<file path="config.mk">
export PLATFORM = ihp-sg13g2
export DESIGN_NAME = seg_rca_adder
export DESIGN_NICKNAME = d
export VERILOG_FILES = /design/src/rtl/seg_rca_pkg.sv /design/src/rtl/rca_chunk.sv /design/src/rtl/seg_rca_adder.sv
export SDC_FILE = /design/constraint.sdc
export NUM_CORES = 1
export LEC_CHECK = 0
export ABC_CLOCK_PERIOD_IN_PS = 1880
export BUFFER_PORTS_ARGS = -buffer_cell sg13g2_buf_4
export CORE_MARGIN = 20
export CORE_UTILIZATION = 50
export CTS_BUF_LIST = sg13g2_buf_8 sg13g2_buf_16
export DETAILED_ROUTE_END_ITERATION = 10
export MAX_ROUTING_LAYER = Metal4
export PLACE_DENSITY = 0.84
export SLEW_MARGIN = 10
export SYNTH_ARGS = -nofsm -noshare
export SYNTH_HDL_FRONTEND = slang
export SYNTH_SLANG_ARGS = --single-unit
</file>
<file path="constraint.sdc">
create_clock -name clk -period 1.88 [get_ports clk]
set_input_delay 0.47 -clock clk [delete_from_list [all_inputs] [get_ports clk]]
set_output_delay 0.47 -clock clk [all_outputs]
set_load 0.03 [all_outputs]
</file>
<file path="src/rtl/seg_rca_pkg.sv">
// Shared constants for the segmented ripple-carry adder/subtractor.
package seg_rca_pkg;

    localparam int unsigned SEG_RCA_WIDTH = 32;
    localparam int unsigned SEG_RCA_CHUNK = 4;

    localparam logic [1:0] ST_IDLE = 2'd0;
    localparam logic [1:0] ST_RUN  = 2'd1;
    localparam logic [1:0] ST_DONE = 2'd2;

    // Index width for n chunks; never narrower than one bit.
    function automatic int unsigned clog2_min1(input int unsigned n);
        return (n <= 1) ? 1 : $clog2(n);
    endfunction

endpackage

</file>
<file path="src/rtl/rca_chunk.sv">
// Combinational W-bit ripple-carry adder, one full adder per bit.
module rca_chunk #(
    parameter int unsigned W = 4
) (
    input  logic [W-1:0] a,
    input  logic [W-1:0] b,
    input  logic         ci,
    output logic [W-1:0] s,
    output logic         co
);

    logic [W:0] c;

    // Full-adder chain: carry ripples from bit 0 upward.
    always_comb begin
        c    = '0;
        s    = '0;
        c[0] = ci;
        for (int i = 0; i < W; i++) begin
            s[i]   = a[i] ^ b[i] ^ c[i];
            c[i+1] = (a[i] & b[i]) | (c[i] & (a[i] ^ b[i]));
        end
        co = c[W];
    end

endmodule

</file>
<file path="src/rtl/seg_rca_adder.sv">
// Sequential WIDTH-bit adder/subtractor computing CHUNK bits per clock with a
// single time-multiplexed ripple chunk. Define SEG_RCA_OVF_EN to produce the
// signed-overflow flag; otherwise ovf is held at 0.
module seg_rca_adder
    import seg_rca_pkg::*;
#(
    parameter int unsigned WIDTH = SEG_RCA_WIDTH,
    parameter int unsigned CHUNK = SEG_RCA_CHUNK
) (
    input  logic             clk,
    input  logic             reset_n,
    input  logic             start,
    input  logic             op,
    input  logic [WIDTH-1:0] a,
    input  logic [WIDTH-1:0] b,
    input  logic             ci,
    output logic             busy,
    output logic             done,
    output logic [WIDTH-1:0] s,
    output logic             co,
    output logic             ovf
);

    localparam int unsigned NCHUNK = WIDTH / CHUNK;
    localparam int unsigned IDX_W  = clog2_min1(NCHUNK);
    localparam logic [IDX_W-1:0] IDX_LAST = IDX_W'(NCHUNK - 1);

    logic [1:0]       state_q, state_d;
    logic [IDX_W-1:0] idx_q, idx_d;
    logic             carry_q, carry_d;
    logic [WIDTH-1:0] a_q, a_d;
    logic [WIDTH-1:0] b_q, b_d;     // effective B (already inverted for subtract)
    logic [WIDTH-1:0] s_q, s_d;
    logic             co_q, co_d;
    logic             busy_q, busy_d;
    logic             done_q, done_d;
`ifdef SEG_RCA_OVF_EN
    logic             ovf_q, ovf_d;
`endif

    int unsigned      shamt;
    logic [CHUNK-1:0] chunk_a, chunk_b, chunk_s;
    logic             chunk_co;

    // Select the active chunk of the captured operands.
    assign shamt   = 32'(idx_q) * CHUNK;
    assign chunk_a = CHUNK'(a_q >> shamt);
    assign chunk_b = CHUNK'(b_q >> shamt);

    rca_chunk #(.W(CHUNK)) u_chunk (
        .a  (chunk_a),
        .b  (chunk_b),
        .ci (carry_q),
        .s  (chunk_s),
        .co (chunk_co)
    );

    // Next-state: accept in IDLE/DONE, one chunk per RUN cycle.
    always_comb begin
        state_d = state_q;
        idx_d   = idx_q;
        carry_d = carry_q;
        a_d     = a_q;
        b_d     = b_q;
        s_d     = s_q;
        co_d    = co_q;
`ifdef SEG_RCA_OVF_EN
        ovf_d   = ovf_q;
`endif
        case (state_q)
            ST_IDLE, ST_DONE: begin
                if (start) begin
                    a_d     = a;
                    b_d     = op ? ~b : b;
                    carry_d = op ? 1'b1 : ci;
                    idx_d   = '0;
                    s_d     = '0;
                    state_d = ST_RUN;
                end else begin
                    state_d = ST_IDLE;
                end
            end
            ST_RUN: begin
                s_d     = s_q | (WIDTH'(chunk_s) << shamt);
                carry_d = chunk_co;
                if (idx_q == IDX_LAST) begin
                    co_d    = chunk_co;
`ifdef SEG_RCA_OVF_EN
                    ovf_d   = (a_q[WIDTH-1] == b_q[WIDTH-1]) &&
                              (s_d[WIDTH-1] != a_q[WIDTH-1]);
`endif
                    idx_d   = '0;
                    state_d = ST_DONE;
                end else begin
                    idx_d   = idx_q + IDX_W'(1);
                end
            end
            default: state_d = ST_IDLE;
        endcase
        busy_d = (state_d == ST_RUN);
        done_d = (state_d == ST_DONE);
    end

    // State and datapath registers; reset discards any in-flight operation.
    always_ff @(posedge clk or negedge reset_n) begin
        if (!reset_n) begin
            state_q <= ST_IDLE;
            idx_q   <= '0;
            carry_q <= 1'b0;
            a_q     <= '0;
            b_q     <= '0;
            s_q     <= '0;
            co_q    <= 1'b0;
            busy_q  <= 1'b0;
            done_q  <= 1'b0;
`ifdef SEG_RCA_OVF_EN
            ovf_q   <= 1'b0;
`endif
        end else begin
            state_q <= state_d;
            idx_q   <= idx_d;
            carry_q <= carry_d;
            a_q     <= a_d;
            b_q     <= b_d;
            s_q     <= s_d;
            co_q    <= co_d;
            busy_q  <= busy_d;
            done_q  <= done_d;
`ifdef SEG_RCA_OVF_EN
            ovf_q   <= ovf_d;
`endif
        end
    end

    assign busy = busy_q;
    assign done = done_q;
    assign s    = s_q;
    assign co   = co_q;
`ifdef SEG_RCA_OVF_EN
    assign ovf  = ovf_q;
`else
    assign ovf  = 1'b0;
`endif

endmodule

</file>
=== Word-level counts from Yosys, hierarchy flattened ===
Index checks and enable logic that the tools add are counted.
Widths: inputs -> output; s select.

* Register bits after elaboration: 105
* Bits in latches: 0
* Memory bits (writable): 0
* Memory bits (read-only): 0
* Input port bits: 69
* Output and inout bits: 36
* Word-level logic and storage cells: 59
* Memories kept: 0

* Add/sub/neg operators: 1
* $mul: 0
* Div/mod/pow operators: 0
* Magnitude comparators: 0
* Eq/ne operators: 6
* Shifts and indexed selects: 3
* Muxes and demuxes: 12
* Bitwise operators: 22
* Reduce and logical (&&, ||, !) cells: 6

{| class="wikitable"
|+ Operators with widths
! kind !! number
|-
| $mux 32 || 2
|-
| $pmux 32 s2 || 1
|-
| $shr 32x5->4 || 2
|-
| $not 32->32 || 1
|-
| $or 32x32->32 || 1
|-
| $shl 4x5->32 || 1
|-
| $and 1x1->1 || 8
|-
| $xor 1x1->1 || 8
|-
| $mux 3 || 2
|-
| $pmux 3 s2 || 1
|-
| $reduce_and 2->1 || 3
|-
| $eq 2x1->1 const B || 2
|-
| $eq 2x2->1 const B || 2
|-
| $or 1x1->1 || 4
|-
| $pmux 2 s2 || 1
|-
| $add 3x1->3 const B || 1
|-
| $eq 3x3->1 const B || 1
|-
| $mux 1 || 3
|-
| $logic_not 2->1 || 1
|-
| $mux 2 || 1
|-
| $ne 2x2->1 const B || 1
|-
| $pmux 1 s2 || 1
|-
| $reduce_bool 2->1 || 1
|-
| $reduce_or 2->1 || 1
|}

=== Depth between registers and ports, before layout ===
* Word-level depth: 12
* Depth in mapped cells: 12

=== Hierarchy ===
From an unflattened synthesis, not the netlist that was laid out.

* Cells, all modules: 468
* Area, all modules: 9168.1 um2

{| class="wikitable"
|+ By module, submodules not included
! module !! instances !! cells each !! area each (um2) !! seq. area each (um2)
|-
| seg_rca_adder || 1 || 446 || 8928.7 || 5045.8
|-
| rca_chunk || 1 || 22 || 239.5 || 0.0
|}

=== Least setup slack after synthesis ===
Ideal clock, no wire load.

* Path kind: reg2reg
* Start: register idx_q[0]
* End: register s_q[10], in the netlist s[10]
* Setup time: 0.131 ns
* Arrival time: 1.311 ns
* Slack: 0.438 ns
* Cell stages (with the launch flop): 10
* Cell sequence: dfrbpq_1 -> buf_16 -> buf_16 -> mux4_1 -> a21oi_2 -> nor2_2 -> a221oi_1 -> nor2_1 -> xnor2_1 -> o21ai_1

* Cells in the longest elaborated chain, start to end: 10
* Elaborated cells between the ends (all ways): 15
* Those cells by class: 3 x shift; 1 x mux; 11 x bitwise

{| class="wikitable"
|+ RTL lines
! item !! RTL line !! source
|-
| start, declared || seg_rca_adder.sv:29 || <nowiki>logic [IDX_W-1:0] idx_q, idx_d;</nowiki>
|-
| start signal, assigned || seg_rca_adder.sv:121 || <nowiki>idx_q <= idx_d;</nowiki>
|-
| $shr 32x5->4 (on tied branches) || seg_rca_adder.sv:47, seg_rca_adder.sv:48 ||
|-
| $xor 1x1->1 || rca_chunk.sv:21 || <nowiki>c[i+1] = (a[i] & b[i]) | (c[i] & (a[i] ^ b[i]));</nowiki>
|-
| $and 1x1->1 || rca_chunk.sv:21 ||
|-
| $or 1x1->1 || rca_chunk.sv:21 ||
|-
| $and 1x1->1 || rca_chunk.sv:21 ||
|-
| $or 1x1->1 || rca_chunk.sv:21 ||
|-
| $xor 1x1->1 || rca_chunk.sv:20 || <nowiki>s[i] = a[i] ^ b[i] ^ c[i];</nowiki>
|-
| $shl 4x5->32 * || seg_rca_adder.sv:84 || <nowiki>s_d = s_q | (WIDTH'(chunk_s) << shamt);</nowiki>
|-
| $or 32x32->32 * || seg_rca_adder.sv:84 ||
|-
| $pmux 32 s2 * || seg_rca_adder.sv:70 || <nowiki>case (state_q)</nowiki>
|-
| end signal, assigned || seg_rca_adder.sv:112 || <nowiki>s_q <= '0;</nowiki>
|-
| end signal, assigned || seg_rca_adder.sv:125 || <nowiki>s_q <= s_d;</nowiki>
|-
| end, declared || seg_rca_adder.sv:33 || <nowiki>logic [WIDTH-1:0] s_q, s_d;</nowiki>
|}

Every way passes the cells marked *; elsewhere a longest branch is shown, timed or not.
A chain may end at the register's enable or synchronous reset.

=== Final worst setup path ===
* Start: register idx_q[0]
* End: register s_q[23], in the netlist s[23]

* Cells in the longest elaborated chain, start to end: 12
* Elaborated cells between the ends (all ways): 19
* Those cells by class: 3 x shift; 1 x mux; 15 x bitwise

{| class="wikitable"
|+ RTL lines
! item !! RTL line
|-
| $shr 32x5->4 (on tied branches) || seg_rca_adder.sv:47, seg_rca_adder.sv:48
|-
| $xor 1x1->1 || rca_chunk.sv:21
|-
| $and 1x1->1 || rca_chunk.sv:21
|-
| $or 1x1->1 || rca_chunk.sv:21
|-
| $and 1x1->1 || rca_chunk.sv:21
|-
| $or 1x1->1 || rca_chunk.sv:21
|-
| $and 1x1->1 || rca_chunk.sv:21
|-
| $or 1x1->1 || rca_chunk.sv:21
|-
| $xor 1x1->1 || rca_chunk.sv:20
|-
| $shl 4x5->32 * || seg_rca_adder.sv:84
|-
| $or 32x32->32 * || seg_rca_adder.sv:84
|-
| $pmux 32 s2 * || seg_rca_adder.sv:70
|}

Marks and branches as above.

==> results.md <==
- Num CTS Buffers: 17
- Reg2reg path depth: 8
- Initial drt markers: 204
- Largest net degree at the start of global routing: 17
- Hold Path Cell Cnt: 2
- Clk Latency, worst-skew pair: 0.30 ns
- Clock Skews: 0.00539 ns
- Wire per inst: 30.1 microns
- Max Clock Freq: 562 MHz
- Number of vias in the routed layout: 3919
- Gr ovfl total: 0
- Core ar.: 18000 sq um
- Min-Delay Path Class: register to register
- Worst-path clk slew: 0.03 ns
- Hold endpoint: s[21]$_DFFE_PN0P_
- Top-area cell type share of the netlist area: 54.0%
- Crit path DAT: 1.95 ns
- Leak: 0.494 uW
- Largest family of logic cells by synthesized area: multiplexers
- CTS Sinks: 103
- Most common library cells after synthesis: dfrbpq_1, nand2_1, o21ai_1
- Initial core utilization: 51.9%
- Layout Utilization: 65.1%
- Most used DFF post-synth: dfrbpq_1
- First-pass GRT wire length: 29500 microns
- Startpoint Class: register
- XOR/XNOR Fraction of Synth Area: 6.67%
- Share of post-route cells with drive strength above 1: 21.8%
- FP Rows: 35
- Worst R2R Setup Slack: 0.10 ns
- # IOs: 105
- Synthesized Nets: 539
- Hold wc startpoint: s[21]$_DFFE_PN0P_
- HPWL Detailed: 15000 microns
- Final WL: 18900 microns
- Total track usage: 11.6%
- Netlist cell types: 32
- Metal3 routed WL: 8540 microns
- Drt pass-1 iters: 4
- Via density: 6.24
- Yosys Warn Count: 1
- Die area: 31200 sq um
- Worst IR drop on VDD: 28.3 mV
- Failing checks: fanout limit
- Leading area contributor after synthesis: dfrbpq_1
- Post-route ant nets: 0
- Vias in the first global route: 4219
- RR Startpoint: idx_q[0]$_DFFE_PN0P_
- Fin area: 11700 sq um
- Max-cap violations: 0
- Count leader, synth: dfrbpq_1
- Worst endpoint required time: 2.05 ns
- Simple-Gate Fraction of Synth Area: 12.9%
- Syn Area/Cell: 19.9 sq um
- Remaining DRCs: 0
- Cell Area, Placed: 10900 sq um
- Mapped Cells: 470
- Crit Path Class: register to register
- CTS tree: built
- Worst r2r dst: s[23]$_DFFE_PN0P_
- #FFs+latches synth: 103
- Port-buffer cells: 103
- Unrepaired setup endpoints after global routing: no
- Crit path time final: 1.78 ns
- Gpl congestion: 0.676
- Slew Viols, Final: 0
- Initial antenna violation count: 0
- Status: finished with violations
- # Taps: 0
- Power density cells: 941 nW/um^2
- Fin crit share: 94.6%
- Critical path peak fanout: 8
- Mux cell area share after synthesis: 13.5%
- Metal2 WL: 9820 microns
- Cell at the root of the clock tree: buf_8
- Chip width: 177 microns
- Metal4 WL post-DR: 571 microns
- Highest routing layer actually used: Metal4
- Diodes inserted: 0
- Hold Violations, Final: 0
- Main area contributors after synthesis: dfrbpq_1, mux2_1, o21ai_1, xnor2_1, nand2_1
- Final net count: 690
- CTS HTree Levels: 4
- Die span in y: 177 microns
- Max-fanout violation count: 1
- Post-route setup TNS: 0 ns
- Clock Tree Buf Depth: 2
- Register area share after synthesis: 54.0%
- Syn Std Cell Area: 9350 sq um
- Area growth, synth to finish: 25.6%
- Critical Path End Type: register
- Final setup vio count: 0
- Worst Tran Pin Value: 0.450 ns
- Post-synthesis compound-gate area fraction: 7.57%
- Slew margin rel.: 82.1%
-- kinds of logic after synthesis --
kind of cell	count (synthesis)
buffers and inverters	46
DFF	103
muxes	54
and+or+nand+nor	148
AOI/OAI and AO/OA	75
xor gates and xnor gates	43
other	1
-- sequential cells by signal, summed over array words and instances (netlist names) --
signal   flops
co           1
done         1
idx_q        3
busy         1
b_q         32
a_q         32
s           32
carry_q      1
-- cell usage in the layout (no fill, tap or decap) --
| cell type | count |
|---|---|
| buf_2 | 9 |
| dfrbpq_1 | 103 |
| a22oi_1 | 2 |
| or2_1 | 4 |
| a21oi_2 | 1 |
| inv_1 | 12 |
| mux2_1 | 39 |
| nand3b_1 | 1 |
| a221oi_1 | 2 |
| buf_4 | 103 |
| a21o_1 | 2 |
| nand3_1 | 25 |
| xor2_1 | 4 |
| and2_1 | 2 |
| nor2_1 | 16 |
| or3_1 | 1 |
| buf_1 | 58 |
| buf_8 | 4 |
| nor2_2 | 1 |
| nor2b_1 | 7 |
| o21ai_1 | 66 |
| mux2_2 | 1 |
| buf_16 | 16 |
| tielo | 1 |
| and3_1 | 1 |
| xnor2_1 | 39 |
| nand2b_1 | 8 |
| mux4_1 | 14 |
| nor3_1 | 1 |
| nand4_1 | 7 |
| inv_2 | 2 |
| nand2_1 | 74 |
| a21oi_1 | 2 |
-- where the power goes --
group          switching, uW  internal [uW]
registers                417           4350
clock network            646           1290
logic                   2290           2060
total                   3360           7700
-- worst max-delay path: stages (launching register included) --
cell and delay, ns:
dfrbpq_1 0.26, buf_1 0.23, mux4_1 0.29, mux2_1 0.17
or2_1 0.19, nand3_1 0.07, and2_1 0.19, nand4_1 0.16
nand3_1 0.08
-- repair_timing --
item                       CTS  global route
setup endpoints to repair    0            17
setup buffers                0             3
resized for setup            0             1
hold buffers                 0             0
-- how the worst max path moves through the flow --
stage	slack, ns	depth (start not counted)	startpoint	to
after floorplan	0.44	9	idx_q[0]$_DFFE_PN0P_	s[10]$_DFFE_PN0P_
after global placement	0.16	8	idx_q[0]$_DFFE_PN0P_	s[26]$_DFFE_PN0P_
after detailed placement	0.06	8	idx_q[0]$_DFFE_PN0P_	s[18]$_DFFE_PN0P_
after CTS	0.02	8	idx_q[0]$_DFFE_PN0P_	s[18]$_DFFE_PN0P_
after global routing	0.003	9	idx_q[0]$_DFFE_PN0P_	carry_q$_DFFE_PN0P_
final	0.10	8	idx_q[0]$_DFFE_PN0P_	s[23]$_DFFE_PN0P_
-- through the flow --
| stage | total power [uW] | hold WS, ns | std cells | setup WS (ns) |
|---|---|---|---|---|
| after floorplan | 7710 | 0.260 | 470 | 0.438 |
| after global placement | 8570 | 0.274 | 599 | 0.163 |
| after detailed placement | 8750 | 0.279 | 599 | 0.0639 |
| after CTS | 10700 | 0.287 | 625 | 0.0182 |
| after global routing | 11600 | 0.304 | 628 | 0.00341 |
| final | 11100 | 0.287 | 628 | 0.102 |
-- final cells by class --
type                    count  area [sq um]
fillers                   832          6290
clock buffers              17           749
multi-input cells         320          3800
clock inverters             9          49.0
flip-flops and latches    103          5050
tie cells                   1          7.26
repair buffers            173          2070
inverters                   5          30.8
-- metal layers --
metal	GRT usage (%)	vias up
Metal4	0.0292	0
Metal3	13.3	89
Metal2	21.0	1815
Metal1	-	2015
Metal5	-	-
Note: power is estimated with default switching activity, not from simulation.
